### config.mk
export PLATFORM = ihp-sg13g2
export DESIGN_NAME = fetch_mem_arbiter_flat
export DESIGN_NICKNAME = d
export VERILOG_FILES = /design/src/rtl/fetch_mem_arbiter_pkg.sv /design/src/rtl/fetch_mem_arbiter_if.sv /design/src/rtl/arb_starve_counter.sv /design/src/rtl/fetch_mem_arbiter.sv /design/src/flat_wrapper.sv
export SDC_FILE = /design/constraint.sdc
export NUM_CORES = 1
export LEC_CHECK = 0
export BUFFER_PORTS_ARGS = -buffer_cell sg13g2_buf_2
export CAP_MARGIN = 30
export CORE_ASPECT_RATIO = 1.25
export CORE_MARGIN = 17
export CORE_UTILIZATION = 48
export DETAILED_ROUTE_END_ITERATION = 8
export PLACE_DENSITY = 0.81
export SLEW_MARGIN = 10
export SYNTH_ARGS = -nofsm -noshare
export SYNTH_HDL_FRONTEND = slang
export SYNTH_HIERARCHICAL = 1
export SYNTH_SLANG_ARGS = --single-unit
### constraint.sdc
create_clock -name clk -period 3.6 [get_ports clk]
set_clock_uncertainty 0.15 [all_clocks]
set_input_delay 0.36 -clock clk [delete_from_list [all_inputs] [get_ports clk]]
set_output_delay 0.36 -clock clk [all_outputs]
set_load 0.02 [all_outputs]
### src/rtl/fetch_mem_arbiter_pkg.sv
// Shared constants and types for the unified-memory fetch/data arbiter.
package fetch_mem_arbiter_pkg;

   localparam int unsigned WORD_LEN       = 32;
   localparam int unsigned DEF_STARVE_MAX = 2;

   localparam logic [1:0] ARB_IDLE = 2'd0;
   localparam logic [1:0] ARB_IF   = 2'd1;
   localparam logic [1:0] ARB_D    = 2'd2;

   localparam logic [WORD_LEN-1:0] NOP = 32'd0;

   // Command presented on the memory port for one access.
   typedef struct packed {
      logic                we;
      logic [WORD_LEN-1:0] addr;
      logic [WORD_LEN-1:0] wdata;
   } mem_cmd_t;

endpackage

### src/rtl/fetch_mem_arbiter_if.sv
// Pipeline-side and memory-side signals of the fetch/data arbiter.
interface fetch_mem_arbiter_if;
   import fetch_mem_arbiter_pkg::*;

   logic [WORD_LEN-1:0] ifAddr;
   logic                brTaken;
   logic                dReq;
   logic                dWe;
   logic [WORD_LEN-1:0] dAddr;
   logic [WORD_LEN-1:0] dWdata;
   logic                memAck;
   logic [WORD_LEN-1:0] memRdata;
   logic                memReq;
   logic                memWe;
   logic [WORD_LEN-1:0] memAddr;
   logic [WORD_LEN-1:0] memWdata;
   logic                ifFreeze;
   logic [WORD_LEN-1:0] ifInstr;
   logic                ifValid;
   logic [WORD_LEN-1:0] dRdata;
   logic                dDone;
   logic                dStall;

   // Arbiter side
   modport master (
      input  ifAddr, brTaken, dReq, dWe, dAddr, dWdata, memAck, memRdata,
      output memReq, memWe, memAddr, memWdata, ifFreeze, ifInstr, ifValid,
             dRdata, dDone, dStall
   );

   // Pipeline/memory side
   modport slave (
      output ifAddr, brTaken, dReq, dWe, dAddr, dWdata, memAck, memRdata,
      input  memReq, memWe, memAddr, memWdata, ifFreeze, ifInstr, ifValid,
             dRdata, dDone, dStall
   );

endinterface

### src/rtl/arb_starve_counter.sv
// Counts consecutive data grants made while a fetch is waiting.
module arb_starve_counter #(
   parameter int unsigned MAX = 2
) (
   input  logic clk,
   input  logic rst,
   input  logic clr,
   input  logic inc,
   output logic at_limit_c
);

   localparam int unsigned CW = (MAX < 1) ? 1 : $clog2(MAX + 1);

   logic [CW-1:0] cnt;

   // Saturating count; clear has priority over increment.
   always_ff @(posedge clk or posedge rst) begin
      if (rst)                       cnt <= '0;
      else if (clr)                  cnt <= '0;
      else if (inc && !at_limit_c)   cnt <= cnt + CW'(1);
   end

   assign at_limit_c = (32'(cnt) >= MAX);

endmodule

### src/rtl/fetch_mem_arbiter.sv
// Single-port memory arbiter between instruction fetch and data access.
module fetch_mem_arbiter
   import fetch_mem_arbiter_pkg::*;
#(
   parameter int unsigned STARVE_MAX = DEF_STARVE_MAX
) (
   input  logic                clk,
   input  logic                rst,
   fetch_mem_arbiter_if.master bus
);

   logic [1:0]          state, state_nxt;
   logic                squash, squash_nxt;
   mem_cmd_t            cmd, cmd_nxt;
   logic                mem_req, mem_req_nxt;
   logic [WORD_LEN-1:0] if_instr, if_instr_nxt;
   logic                if_valid, if_valid_nxt;
   logic [WORD_LEN-1:0] d_rdata, d_rdata_nxt;
   logic                d_done, d_done_nxt;
   logic                cnt_clr, cnt_inc, starved;
   logic                if_freeze_c;

   arb_starve_counter #(.MAX(STARVE_MAX)) u_starve (
      .clk        (clk),
      .rst        (rst),
      .clr        (cnt_clr),
      .inc        (cnt_inc),
      .at_limit_c (starved)
   );

   // State and registered outputs; reset abandons any access in flight.
   always_ff @(posedge clk or posedge rst) begin
      if (rst) begin
         state    <= ARB_IDLE;
         squash   <= 1'b0;
         cmd      <= '0;
         mem_req  <= 1'b0;
         if_instr <= NOP;
         if_valid <= 1'b0;
         d_rdata  <= '0;
         d_done   <= 1'b0;
      end else begin
         state    <= state_nxt;
         squash   <= squash_nxt;
         cmd      <= cmd_nxt;
         mem_req  <= mem_req_nxt;
         if_instr <= if_instr_nxt;
         if_valid <= if_valid_nxt;
         d_rdata  <= d_rdata_nxt;
         d_done   <= d_done_nxt;
      end
   end

   // Arbitration, access sequencing and completion pulses.
   always_comb begin
      state_nxt    = state;
      squash_nxt   = squash;
      cmd_nxt      = cmd;
      mem_req_nxt  = mem_req;
      if_instr_nxt = NOP;
      if_valid_nxt = 1'b0;
      d_rdata_nxt  = d_rdata;
      d_done_nxt   = 1'b0;
      cnt_clr      = 1'b0;
      cnt_inc      = 1'b0;
      if_freeze_c  = 1'b1;

      case (state)
         ARB_IDLE: begin
            mem_req_nxt = 1'b1;
            if (bus.dReq && !starved) begin
               cmd_nxt   = '{we: bus.dWe, addr: bus.dAddr, wdata: bus.dWdata};
               cnt_inc   = 1'b1;
               state_nxt = ARB_D;
            end else begin
               cmd_nxt   = '{we: 1'b0, addr: bus.ifAddr, wdata: NOP};
               cnt_clr   = 1'b1;
               state_nxt = ARB_IF;
            end
         end
         ARB_IF: begin
            if (bus.memAck) begin
               if_freeze_c = 1'b0;
               mem_req_nxt = 1'b0;
               squash_nxt  = 1'b0;
               state_nxt   = ARB_IDLE;
               // A redirect in the ack cycle kills this instruction directly.
               if (!(squash || bus.brTaken)) begin
                  if_instr_nxt = bus.memRdata;
                  if_valid_nxt = 1'b1;
               end
            end else if (bus.brTaken) begin
               squash_nxt = 1'b1;
            end
         end
         ARB_D: begin
            if (bus.memAck) begin
               mem_req_nxt = 1'b0;
               d_done_nxt  = 1'b1;
               state_nxt   = ARB_IDLE;
               if (!cmd.we) d_rdata_nxt = bus.memRdata;
            end
         end
         default: begin
            mem_req_nxt = 1'b0;
            state_nxt   = ARB_IDLE;
         end
      endcase
   end

   assign bus.memReq   = mem_req;
   assign bus.memWe    = cmd.we;
   assign bus.memAddr  = cmd.addr;
   assign bus.memWdata = cmd.wdata;
   assign bus.ifInstr  = if_instr;
   assign bus.ifValid  = if_valid;
   assign bus.dRdata   = d_rdata;
   assign bus.dDone    = d_done;
   assign bus.ifFreeze = ~rst & if_freeze_c;
   assign bus.dStall   = ~rst & bus.dReq & ~d_done;

endmodule

### src/flat_wrapper.sv
// flat-port wrapper written by rule: the top's interface ports become plain ports
module fetch_mem_arbiter_flat import fetch_mem_arbiter_pkg::*;
#(
   parameter int unsigned STARVE_MAX = DEF_STARVE_MAX
)
  (clk, rst, bus_ifAddr, bus_brTaken, bus_dReq, bus_dWe, bus_dAddr, bus_dWdata, bus_memAck, bus_memRdata, bus_memReq, bus_memWe, bus_memAddr, bus_memWdata, bus_ifFreeze, bus_ifInstr, bus_ifValid, bus_dRdata, bus_dDone, bus_dStall);
  fetch_mem_arbiter_if bus_i ();
  input  logic clk;
  input  logic rst;
  input wire logic [$bits(bus_i.ifAddr)-1:0] bus_ifAddr;
  input wire logic [$bits(bus_i.brTaken)-1:0] bus_brTaken;
  input wire logic [$bits(bus_i.dReq)-1:0] bus_dReq;
  input wire logic [$bits(bus_i.dWe)-1:0] bus_dWe;
  input wire logic [$bits(bus_i.dAddr)-1:0] bus_dAddr;
  input wire logic [$bits(bus_i.dWdata)-1:0] bus_dWdata;
  input wire logic [$bits(bus_i.memAck)-1:0] bus_memAck;
  input wire logic [$bits(bus_i.memRdata)-1:0] bus_memRdata;
  output wire logic [$bits(bus_i.memReq)-1:0] bus_memReq;
  output wire logic [$bits(bus_i.memWe)-1:0] bus_memWe;
  output wire logic [$bits(bus_i.memAddr)-1:0] bus_memAddr;
  output wire logic [$bits(bus_i.memWdata)-1:0] bus_memWdata;
  output wire logic [$bits(bus_i.ifFreeze)-1:0] bus_ifFreeze;
  output wire logic [$bits(bus_i.ifInstr)-1:0] bus_ifInstr;
  output wire logic [$bits(bus_i.ifValid)-1:0] bus_ifValid;
  output wire logic [$bits(bus_i.dRdata)-1:0] bus_dRdata;
  output wire logic [$bits(bus_i.dDone)-1:0] bus_dDone;
  output wire logic [$bits(bus_i.dStall)-1:0] bus_dStall;
  assign bus_i.ifAddr = bus_ifAddr;
  assign bus_i.brTaken = bus_brTaken;
  assign bus_i.dReq = bus_dReq;
  assign bus_i.dWe = bus_dWe;
  assign bus_i.dAddr = bus_dAddr;
  assign bus_i.dWdata = bus_dWdata;
  assign bus_i.memAck = bus_memAck;
  assign bus_i.memRdata = bus_memRdata;
  assign bus_memReq = bus_i.memReq;
  assign bus_memWe = bus_i.memWe;
  assign bus_memAddr = bus_i.memAddr;
  assign bus_memWdata = bus_i.memWdata;
  assign bus_ifFreeze = bus_i.ifFreeze;
  assign bus_ifInstr = bus_i.ifInstr;
  assign bus_ifValid = bus_i.ifValid;
  assign bus_dRdata = bus_i.dRdata;
  assign bus_dDone = bus_i.dDone;
  assign bus_dStall = bus_i.dStall;
  fetch_mem_arbiter #(.STARVE_MAX(STARVE_MAX)) u_core (.clk(clk), .rst(rst), .bus(bus_i));
endmodule
# == Word-level counts from Yosys, hierarchy flattened ==
# Cells that the tools add are included.
# totals
reg_bits,137
latchBits,0
ram_bits,0
mem_bits_ro,0
input_bits,134
output_inout_bits,134
word_cells,56
memories,0
# classes
n_addsub,1
multipliers,0
n_div,0
order_cmp,1
eq_ne,3
n_shift,0
mux,24
bitwise_logic,6
reduce_logical,10
# ops
op,n
$mux 32,3
$mux 65,1
$mux 1,14
$mux 2,4
$pmux 2 s2,1
$reduce_bool 2->1,2
$and 1x1->1,3
$not 1->1,3
$reduce_and 3->1,1
$add 2x1->2 const B,1
$eq 2x1->1 const B,1
$eq 2x2->1 const B,1
$ge 2x2->1 const B,1
$logic_and 1x1->1,2
$logic_not 2->1,1
$ne 2x1->1 const B,1
$pmux 1 s2,1
$reduce_and 2->1,1
$reduce_or 2->1,1
$logic_not 1->1,1
$logic_or 1x1->1,1

# == Logic depth before layout (Yosys ltp) ==
# Gate-level depths: netlist (run 1).
# depth
depth_word,8
mapped_depth,7
depth_no_buf,5

# == Cells and area by module ==
# Netlist (run 1), hierarchy kept.
# modules_own_cells
module,instances,cells_per_inst,area_per_inst_um2,seq_area_each_um2
fetch_mem_arbiter,1,410,9921.1,6613.5
arb_starve_counter,1,9,166.9,98.0

# == Worst setup path before layout (run 1) ==
# No wires, ideal clock.
# synth_path
path_type,input to output
startpoint,input port rst
endpoint,output port bus_ifFreeze
arrival_time_ps,2710
required_ps,3090
setup_slack_ps,380
cell_stages,2
path_buffers,0
path_cell_list,inv_1 > and2_1
# synth_via
elab_chain_cells,2
# synth_lines
element,line_no,text
start: declaration,flat_wrapper.sv:9,input logic rst;
$not 1->1,fetch_mem_arbiter.sv:119,assign bus.ifFreeze = ~rst & if_freeze_c;
$and 1x1->1,fetch_mem_arbiter.sv:119,
end: declaration,flat_wrapper.sv:22,output wire logic [$bits(bus_i.ifFreeze)-1:0] bus_ifFreeze;
# Every way passes these cells.

# == Worst setup path after layout (run 1) ==
# layout_path
startpoint,register u_core.u_starve.cnt[1]
endpoint,register u_core.cmd (netlist bit u_core/bus.memAddr[14])
# layout_via
elab_chain_cells,4
# layout_lines
element,line_no,text
start: declaration,arb_starve_counter.sv:14,logic [CW-1:0] cnt;
start signal: assignment,arb_starve_counter.sv:20,else if (inc && !at_limit_c) cnt <= cnt + CW'(1);
$ge 2x2->1,arb_starve_counter.sv:23,assign at_limit_c = (32'(cnt) >= MAX);
$logic_not 1->1,fetch_mem_arbiter.sv:71,if (bus.dReq && !starved) begin
$logic_and 1x1->1,fetch_mem_arbiter.sv:71,
$mux 65,fetch_mem_arbiter.sv:71,
end signal: assignment,fetch_mem_arbiter.sv:45,cmd <= cmd_nxt;
end: declaration,fetch_mem_arbiter.sv:14,"mem_cmd_t cmd, cmd_nxt;"
# Every way passes these cells.
# A chain may end at the register's enable or synchronous reset.

==> qor.csv, run 1 <==
metric;value;unit
MaxCap Viol Count;0;
core box area;20500;sq um
crit-path cells;nor2b_1 -> buf_1 -> buf_1 -> buf_1 -> mux2_1 -> mux2_1;
YS warnings;5;
antenna-violating nets left;0;
HP Class;in2reg;
leak pwr;518;nW
Diodes inserted;0;
Well-Tap Cells;0;
worst vdd ir;4.49;mV
vias in the first global route;4582;
CP Buf/Inv Count;3;
mux cell area share after synthesis;17.6;%
nature of the critical path startpoint;flop;
final hold violations;0;
fillers;813;
Die Area;32100;sq um
post-DP HPWL;18200;microns
Net Sw Frac;25.1;%
Routability Congestion;0.626;
Flop pwr share;46.8;%
worst slew pin tran;0.321;ns
drt pass-1 iters;4;
r2r startpoint;u_core/u_starve/cnt[1]$_DFFE_PP0P_;
final wirelength;26300;microns
Synth area leaders;dfrbpq_1, mux2_1, o21ai_1;
ys flop type;dfrbpq_1;
Period minus WS final;1.80;ns
CTS tree;done;
Area Growth Syn to Fin;44.9;%
chip width;164;microns
Simple-Gate Fraction of Synth Area;7.30;%
final period utilization;50.0;%
Critical path origin;u_core/u_starve/cnt[1]$_DFFE_PP0P_;
Reg clk slew, reported paths;0.03;ns
Place WS;1.55;ns
Crit path arrival time;1.89;ns
PD cells;456;nW/um^2
Max Freq;0.556;GHz
CP peak stage delay;0.27;ns
failing checks;max-fanout violations;
Die H;196;microns
Num CTS Buffers;49;
post-synthesis xor/xnor area fraction;0;%
initial antenna violation count;0;
Logic pwr share;24.9;%
DRT iter0 DRCs;195;
post-synthesis cell count;419;
relative slew slack;87.2;%
RSZ-0062 raised after global routing;false;
CTS max path bufs;3;
TNS Setup;0;ns
Post-Syn Area;10100;sq um
CP Class;reg2reg;
Req. time, crit path;3.69;ns
PnR worst setup slack;1.80;ns
Post-CTS Setup Bufs;0;
CTS resizes;0;
CTS hold repair buffers;18;
Fin Hold WS;0.0238;ns
Worst path top cell family by delay;buffers and inverters;
I/O pin count;268;
GR Overflow Total;0;
largest net degree at the start of global routing;17;
Seq/Total Area, Yosys;66.5;%
Root Buffer;buf_8;
Routed WL per cell;32.8;microns
Clock power frac;28.4;%
flops & latches, synth;137;
Synth top area share;66.5;%
share of cells above drive strength 1;40.1;%
cell mode on critical path;buf_1;
Critical Path Slowest Stage Cell;nor2b_1;
fin util;71.3;%
Rows;42;
hold_sp;bus_memRdata[13];
via count;4430;
Pint;4.99;mW
Sinks on Clock Net;137;
top cells by count, synth;dfrbpq_1, mux2_1, inv_1;
Compound-Gate Fraction of Synth Area;3.54;%
H-tree levels;5;
most common cell in the synthesized netlist;dfrbpq_1;
Cell variety after synth;21;
CP Capture Type;flop;
critical path fanouts, max;8;
status;finished, violations left;
synthesized area per cell;24.1;sq um
total power;6.66;mW
Initial Utilization;49.2;%
P_sw;1.67;mW
largest family of logic cells by synthesized area;multiplexers;
Total Routing Usage GR;10.2;%
Max Slew Vio Count;0;
# port buffers;267;
Final Setup Violations;0;
Yosys top cell by area;dfrbpq_1;
syn nets;553;
first-pass GRT wire length;36300;microns
NumNets Final;929;
Via density;5.52;
max-fanout violation count;1;
Worst-Skew Late Latency;0.36;ns
# DRC;0;
[worst reg2reg max path, stage by stage (launching register included)]
cell and delay [ns]:
dfrbpq_1 0.19, nor2b_1 0.27, buf_1 0.22, buf_1 0.23, buf_1 0.26, mux2_1 0.22
mux2_1 0.13
[metal layers]
| metal | track usage, % | up-vias | share of wire [%] | wire, microns |
|---|---|---|---|---|
| Metal5 | 0 | - | 0 | 0 |
| Metal2 | 26.3 | 2099 | 56 | 14700 |
| Metal4 | 0.0277 | 0 | 1.9 | 497 |
| Metal1 | - | 2250 | - | - |
| Metal3 | 15.6 | 81 | 42 | 11200 |
[per-stage QoR]
| step | instances | cell area, sq um |
|---|---|---|
| floorplan | 419 | 10100 |
| global placement | 714 | 12600 |
| detailed placement | 714 | 12600 |
| CTS | 790 | 14400 |
| global route | 802 | 14600 |
| finish | 802 | 14600 |
[path summary, 6_finish.rpt]
path / endpoint / cells past startpoint / slack (ns)
setup / recovery: u_core/bus.memAddr[14]$_DFFE_PP0P_ / 6 / 1.80
hold / removal: u_core/bus.ifInstr[13]$_DFF_PP0_ / 2 / 0.02
setup reg to reg: u_core/bus.memAddr[14]$_DFFE_PP0P_ / 6 / 1.80
hold reg to reg: u_core/bus.memWdata[31]$_DFFE_PP0P_ / 2 / 0.13
max in group asynchronous: u_core/bus.ifInstr[26]$_DFF_PP0_ / 6 / 2.19
min in group asynchronous: u_core/u_starve/cnt[0]$_DFFE_PP0P_ / 2 / 0.10
[area by class of cell]
class	instances	area, sq um	area share, %
sequential	137	6710	45.9
timing repair buffer	347	3270	22.4
multi-input combinational	223	2870	19.7
clock buffer	49	1500	10.3
inverter	37	201	1.38
clock inverter	9	49.0	0.335
[power groups by stage]
stage | Sequential, mW | Combinational [mW] | Clock [mW]
3_3_place_gp | 3.10 | 1.59 | 0
5_1_grt | 3.16 | 1.76 | 1.97
6_report | 3.11 | 1.66 | 1.89
2_1_floorplan | 3.40 | 0.684 | 0
4_1_cts | 3.11 | 1.65 | 1.88
3_5_place_dp | 3.11 | 1.63 | 0
[sequential cells by signal, indices dropped and copies added, names as in the netlist]
| register | cells |
|---|---|
| u_core/bus.dDone | 1 |
| u_core/bus.dRdata | 32 |
| u_core/bus.ifInstr | 32 |
| u_core/bus.ifValid | 1 |
| u_core/bus.memAddr | 32 |
| u_core/bus.memReq | 1 |
| u_core/bus.memWdata | 32 |
| u_core/bus.memWe | 1 |
| u_core/squash | 1 |
| u_core/state | 2 |
| u_core/u_starve/cnt | 2 |
[placed cells by master, fill, tap and decap left out, drive strengths merged]
master / count
nor3: 3
nor2: 6
and2: 33
mux2: 98
nand3b: 1
nor2b: 4
o21ai: 34
inv: 46
dfrbpq: 137
buf: 366
nand2: 35
or2: 1
nand2b: 3
a21o: 1
dlygate4sd3: 30
a21oi: 4
[logic make-up (layout without fill, tap and decap cells)]
logic type	Yosys count	count (layout)
buffers and inverters	59	442
and+or+nand+nor	86	86
muxes	98	98
DFF	137	137
AOI/OAI and AO/OA	39	39
No activity file was read; power rests on OpenSTA's default activity.
==> run 2: changes to the inputs <==
clock period = 1.89 ns   (was 3.6 ns; I/O delays follow)
==> qor.csv, run 2 (synthesized netlist as in run 1, its figures left out) <==
metric;value;unit;change
Logic pwr share;26.8;%;was 24.9%
Fin Hold WS;0.0519;ns;was 0.0238 ns
commonest non-fill, non-tap cells in the layout;buf_2, dlygate4sd3_1, dfrbpq_1;;was buf_2, dfrbpq_1, mux2_1
Final Cell Area;16400;sq um;was 14600 sq um
final wirelength;31000;microns;was 26300 microns
Worst-Skew Late Latency;0.37;ns;was 0.36 ns
Die H;196;microns;unchanged
critical path fanouts, max;8;;unchanged
Num CTS Buffers;49;;unchanged
Max Slew Vio Count;0;;unchanged
Die Area;32100;sq um;unchanged
CTS tree;done;;unchanged
initial antenna violation count;0;;unchanged
Crit path arrival time;1.81;ns;was 1.89 ns
final period utilization;91.3;%;was 50.0%
DRT iter0 DRCs;324;;was 195
worst slew pin tran;0.264;ns;was 0.321 ns
final hold violations;0;;unchanged
via count;5236;;was 4430
chip width;164;microns;unchanged
GRT busiest layer;Metal2;;unchanged
GR Overflow Total;0;;unchanged
Max Freq;0.580;GHz;was 0.556 GHz
vias in the first global route;5362;;was 4582
first-pass GRT wire length;45600;microns;was 36300 microns
nature of the critical path startpoint;flop;;unchanged
Period minus WS final;1.73;ns;was 1.80 ns
RSZ-0062 raised after global routing;false;;unchanged
leak pwr;458;nW;was 518 nW
non-filler cells, final;916;;was 802
H-tree levels;5;;unchanged
PnR worst setup slack;0.164;ns;was 1.80 ns
Req. time, crit path;1.98;ns;was 3.69 ns
Rows;42;;unchanged
# DRC;0;;unchanged
crit-path cells;nor2b_2 -> buf_2 -> buf_1 -> mux2_1 -> dlygate4sd3_1 -> mux2_1;;was nor2b_1 -> buf_1 -> buf_1 -> buf_1 -> mux2_1 -> mux2_1
Diodes inserted;0;;unchanged
Root Buffer;buf_8;;unchanged
total power;13.1;mW;was 6.66 mW
relative slew slack;89.5;%;was 87.2%
Reg clk slew, reported paths;0.03;ns;about the same
Area Growth Syn to Fin;62.9;%;was 44.9%
status;finished, violations left;;unchanged
Routed WL per cell;33.8;microns;was 32.8 microns
# port buffers;267;;unchanged
Well-Tap Cells;0;;unchanged
Via density;5.72;;was 5.52
Worst path top cell family by delay;buffers and inverters;;unchanged
share of cells above drive strength 1;35.8;%;was 40.1%
Metal3 usage;18.1;%;was 15.6%
CP peak stage delay;0.40;ns;was 0.27 ns
Post-CTS Setup Bufs;0;;unchanged
max-fanout violation count;1;;unchanged
I/O pin count;268;;unchanged
most common cell after layout, fill and taps aside;buf_2;;unchanged
core box area;20500;sq um;unchanged
P_sw;3.36;mW;was 1.67 mW
Net Sw Frac;25.7;%;was 25.1%
Routability Congestion;0.621;;was 0.626
PD cells;796;nW/um^2;was 456 nW/um^2
Sinks on Clock Net;137;;unchanged
CP Buf/Inv Count;3;;unchanged
dpl cells;721;;was 714
CP Capture Type;flop;;unchanged
Pint;9.72;mW;was 4.99 mW
NumNets Final;1043;;was 929
Final Setup Violations;0;;unchanged
Metal4 Use GR;0.484;%;was 0.0277%
CP Class;reg2reg;;unchanged
MaxCap Viol Count;0;;unchanged
drt pass-1 iters;4;;unchanged
Initial Utilization;49.2;%;unchanged
failing checks;max-fanout violations;;unchanged
HP Class;in2reg;;unchanged
CTS max path bufs;3;;unchanged
Clock power frac;27.6;%;was 28.4%
post-DP HPWL;18700;microns;was 18200 microns
largest net degree at the start of global routing;17;;unchanged
worst vdd ir;13.4;mV;was 4.49 mV
Area after DPL;12600;sq um;about the same
Total Routing Usage GR;12.9;%;was 10.2%
fin util;80.2;%;was 71.3%
GRT Metal2 Usage;34.7;%;was 26.3%
Flop pwr share;45.6;%;was 46.8%
TNS Setup;0;ns;unchanged
Critical Path Slowest Stage Cell;dlygate4sd3_1;;was nor2b_1
antenna-violating nets left;0;;unchanged
cell mode on critical path;mux2_1;;was buf_1
Place WS;0.366;ns;was 1.55 ns
## run 2: worst paths after layout
| kind | from | to | slack, ns | cells after the start |
|---|---|---|---|---|
| max in group asynchronous | rst | u_core/bus.ifInstr[25]$_DFF_PP0_ | 0.68 | 6 |
| hold reg to reg | u_core/bus.memWdata[31]$_DFFE_PP0P_ | u_core/bus.memWdata[31]$_DFFE_PP0P_ | 0.14 | 2 |
| setup / recovery | u_core/u_starve/cnt[1]$_DFFE_PP0P_ | u_core/bus.memAddr[9]$_DFFE_PP0P_ | 0.16 | 6 |
| min in group asynchronous | rst | u_core/u_starve/cnt[1]$_DFFE_PP0P_ | 0.31 | 3 |
| hold / removal | bus_dReq | u_core/bus.memWdata[11]$_DFFE_PP0P_ | 0.05 | 4 |
| setup reg to reg | u_core/u_starve/cnt[1]$_DFFE_PP0P_ | u_core/bus.memAddr[9]$_DFFE_PP0P_ | 0.16 | 6 |
## run 2: worst register-to-register path, stage delays in order, from the launching register on
cell and delay, ns:
dfrbpq_1 0.20, nor2b_2 0.12, buf_2 0.17, buf_1 0.23, mux2_1 0.21, dlygate4sd3_1 0.40, mux2_1 0.13
## run 2: what timing repair did
item / 4_1_cts / 5_1_grt
hold endpoints to repair: 136 / 0
resized for setup: 0 / 1
hold buffers: 137 / 0
setup endpoints to repair: 0 / 11
## run 2: power by group through the flow
| stage | registers (mW) | logic, mW | clock network [mW] |
|---|---|---|---|
| 3_5_place_dp | 5.92 | 3.13 | 0 |
| 2_1_floorplan | 6.46 | 1.30 | 0 |
| 5_1_grt | 6.05 | 3.72 | 3.77 |
| 4_1_cts | 5.92 | 3.40 | 3.61 |
| 6_report | 5.97 | 3.50 | 3.61 |
| 3_3_place_gp | 5.91 | 3.03 | 0 |
## run 2: per-layer routing
| metal | wire, microns | vias to the layer above |
|---|---|---|
| Metal4 | 1260 | 0 |
| Metal2 | 17200 | 2561 |
| Metal1 | - | 2481 |
| Metal3 | 12500 | 194 |
| Metal5 | 0 | - |
## run 2: layout make-up
cell class                      count  area, sq um
Fill cell                         625         4060
Inverter                           37          203
Sequential cell                   137         6710
Timing Repair Buffer              461         5090
Clock inverter                      9         49.0
Clock buffer                       49         1500
Multi-Input combinational cell    223         2880
==> run 3: changes to the inputs <==
ABC_AREA = 0   (was not set)
CELL_PAD_IN_SITES_DETAIL_PLACEMENT = 1   (was not set)
CELL_PAD_IN_SITES_GLOBAL_PLACEMENT = 1   (was not set)
CORE_UTILIZATION = 39   (was 48)
CTS_BUF_LIST = sg13g2_buf_8   (was not set)
PLACE_DENSITY = not set   (was 0.81)
PLACE_DENSITY_LB_ADDON = 0.1   (was not set)
==> qor.csv, run 3 (synthesized netlist as in run 1, its figures left out) <==
metric;value;unit;change
DR WL Metal4;321;microns;was 1260 microns
Max Freq;0.654;GHz;was 0.580 GHz
crit-path cells;nor2b_1 -> buf_2 -> buf_1 -> mux2_1 -> mux2_1;;was nor2b_2 -> buf_2 -> buf_1 -> mux2_1 -> dlygate4sd3_1 -> mux2_1
Final Setup Violations;0;;unchanged
Diodes inserted;0;;unchanged
RSZ-0062 raised after global routing;false;;unchanged
cell mode on critical path;mux2_1;;unchanged
final period utilization;81.0;%;was 91.3%
CP Capture Type;flop;;unchanged
Place WS;0.268;ns;was 0.366 ns
max-fanout violation count;1;;unchanged
Total Routing Usage GR;9.14;%;was 12.9%
Crit path arrival time;1.55;ns;was 1.81 ns
Req. time, crit path;1.91;ns;was 1.98 ns
Sinks on Clock Net;137;;unchanged
Critical Path Slowest Stage Cell;nor2b_1;;was dlygate4sd3_1
drt pass-1 iters;4;;unchanged
Worst-Skew Late Latency;0.29;ns;was 0.37 ns
fillers;1573;;was 625
Die H;214;microns;was 196 microns
failing checks;max-fanout violations;;unchanged
Fin Hold WS;0.0211;ns;was 0.0519 ns
Area Growth Syn to Fin;48.0;%;was 62.9%
non-filler cells, final;845;;was 916
I/O pin count;268;;unchanged
PnR worst setup slack;0.360;ns;was 0.164 ns
worst slew pin tran;0.355;ns;was 0.264 ns
commonest non-fill, non-tap cells in the layout;buf_2, dfrbpq_1, mux2_1;;was buf_2, dlygate4sd3_1, dfrbpq_1
# DRC;0;;unchanged
CTS tree;done;;unchanged
CP Buf/Inv Count;2;;was 3
TNS Setup;0;ns;unchanged
HP Class;in2reg;;unchanged
DRT iter0 DRCs;173;;was 324
Reg clk slew, reported paths;0.02;ns;was 0.03 ns
WL Metal2;14600;microns;was 17200 microns
via count;4459;;was 5236
core box area;25500;sq um;was 20500 sq um
status;finished, violations left;;unchanged
Die Area;38000;sq um;was 32100 sq um
Via density;5.28;;was 5.72
most common cell after layout, fill and taps aside;buf_2;;unchanged
Period minus WS final;1.53;ns;was 1.73 ns
final wirelength;26200;microns;was 31000 microns
CP Class;reg2reg;;unchanged
CTS resizes;0;;unchanged
initial antenna violation count;0;;unchanged
share of cells above drive strength 1;38.9;%;was 35.8%
chip width;178;microns;was 164 microns
MaxCap Viol Count;0;;unchanged
nature of the critical path startpoint;flop;;unchanged
GR Overflow Total;0;;unchanged
worst vdd ir;7.84;mV;was 13.4 mV
final hold violations;0;;unchanged
first-pass GRT wire length;38800;microns;was 45600 microns
antenna-violating nets left;0;;unchanged
# port buffers;267;;unchanged
Worst path top cell family by delay;buffers and inverters;;unchanged
Routed WL per cell;31.0;microns;was 33.8 microns
Rows;47;;was 42
fin util;58.6;%;was 80.2%
Root Buffer;buf_8;;unchanged
relative slew slack;85.8;%;was 89.5%
Num CTS Buffers;49;;unchanged
H-tree levels;5;;unchanged
PD cells;803;nW/um^2;was 796 nW/um^2
CTS max path bufs;3;;unchanged
vias in the first global route;5132;;was 5362
Initial Utilization;39.6;%;was 49.2%
leak pwr;710;nW;was 458 nW
Routability Congestion;0.592;;was 0.621
Metal3 routed WL;11200;microns;was 12500 microns
NumNets Final;972;;was 1043
post-DP HPWL;19800;microns;was 18700 microns
Well-Tap Cells;0;;unchanged
dpl cells;719;;was 721
Max Slew Vio Count;0;;unchanged
critical path fanouts, max;8;;unchanged
largest net degree at the start of global routing;17;;unchanged
CP peak stage delay;0.25;ns;was 0.40 ns
run 3: changes by cell type in the layout (fill, tap and decap cells not counted):
cell	delta
buf_1	-4
buf_16	-16
buf_2	+3
buf_8	+15
dlygate4sd3_1	-69
nor2b_1	+1
nor2b_2	-1
run 3: timing repair:
action / 4_1_cts / 5_1_grt
endpoints found under the hold margin: 103 / 0
setup buffers: 0 / 0
hold buffers: 68 / 0
endpoints found under the setup margin: 0 / 0
run 3: worst paths after layout:
check,startpoint,to,slack [ns],depth (start not counted)
worst max register to register,u_core/u_starve/cnt[1]$_DFFE_PP0P_,u_core/bus.memAddr[28]$_DFFE_PP0P_,0.36,5
worst max-delay path,u_core/u_starve/cnt[1]$_DFFE_PP0P_,u_core/bus.memAddr[28]$_DFFE_PP0P_,0.36,5
worst min-delay path,bus_dAddr[20],u_core/bus.memAddr[20]$_DFFE_PP0P_,0.02,3
max in group asynchronous,rst,u_core/bus.memAddr[2]$_DFFE_PP0P_,0.61,6
worst min register to register,u_core/bus.memWdata[17]$_DFFE_PP0P_,u_core/bus.memWdata[17]$_DFFE_PP0P_,0.13,2
min in group asynchronous,rst,u_core/u_starve/cnt[1]$_DFFE_PP0P_,0.37,3
run 3: area by class of cell:
type,instances,area (sq um),share of cell area [%]
Clock buffer,49,1160,7.74
Sequential cell,137,6710,44.9
Clock inverter,9,49.0,0.328
Inverter,37,203,1.36
Timing Repair Buffer,390,3940,26.4
Multi-Input combinational cell,223,2870,19.2
run 3: tightest hold or removal path, cell delays in order:
cell and delay (ns):
buf_2 0.05, mux2_1 0.08, mux2_1 0.08
run 3: stage by stage:
stage / power (mW) / area [sq um]
final: 12.0 / 14900
after global routing: 12.5 / 14900
after CTS: 12.1 / 14900
after detailed placement: 9.08 / 12600
after global placement: 9.01 / 12600
after floorplan: 7.76 / 10100
run 3: power breakdown:
part | total (mW) | switching, mW | internal, mW
clock | 2.84 | 0.930 | 1.91
combinational | 3.25 | 1.71 | 1.54
sequential | 5.91 | 0.396 | 5.51
run 3: layer usage:
metal | GRT usage (%) | part of all wire, %
Metal3 | 13.8 | 43
Metal4 | 0.188 | 1.2
Metal2 | 23.6 | 56
Metal5 | 0 | 0
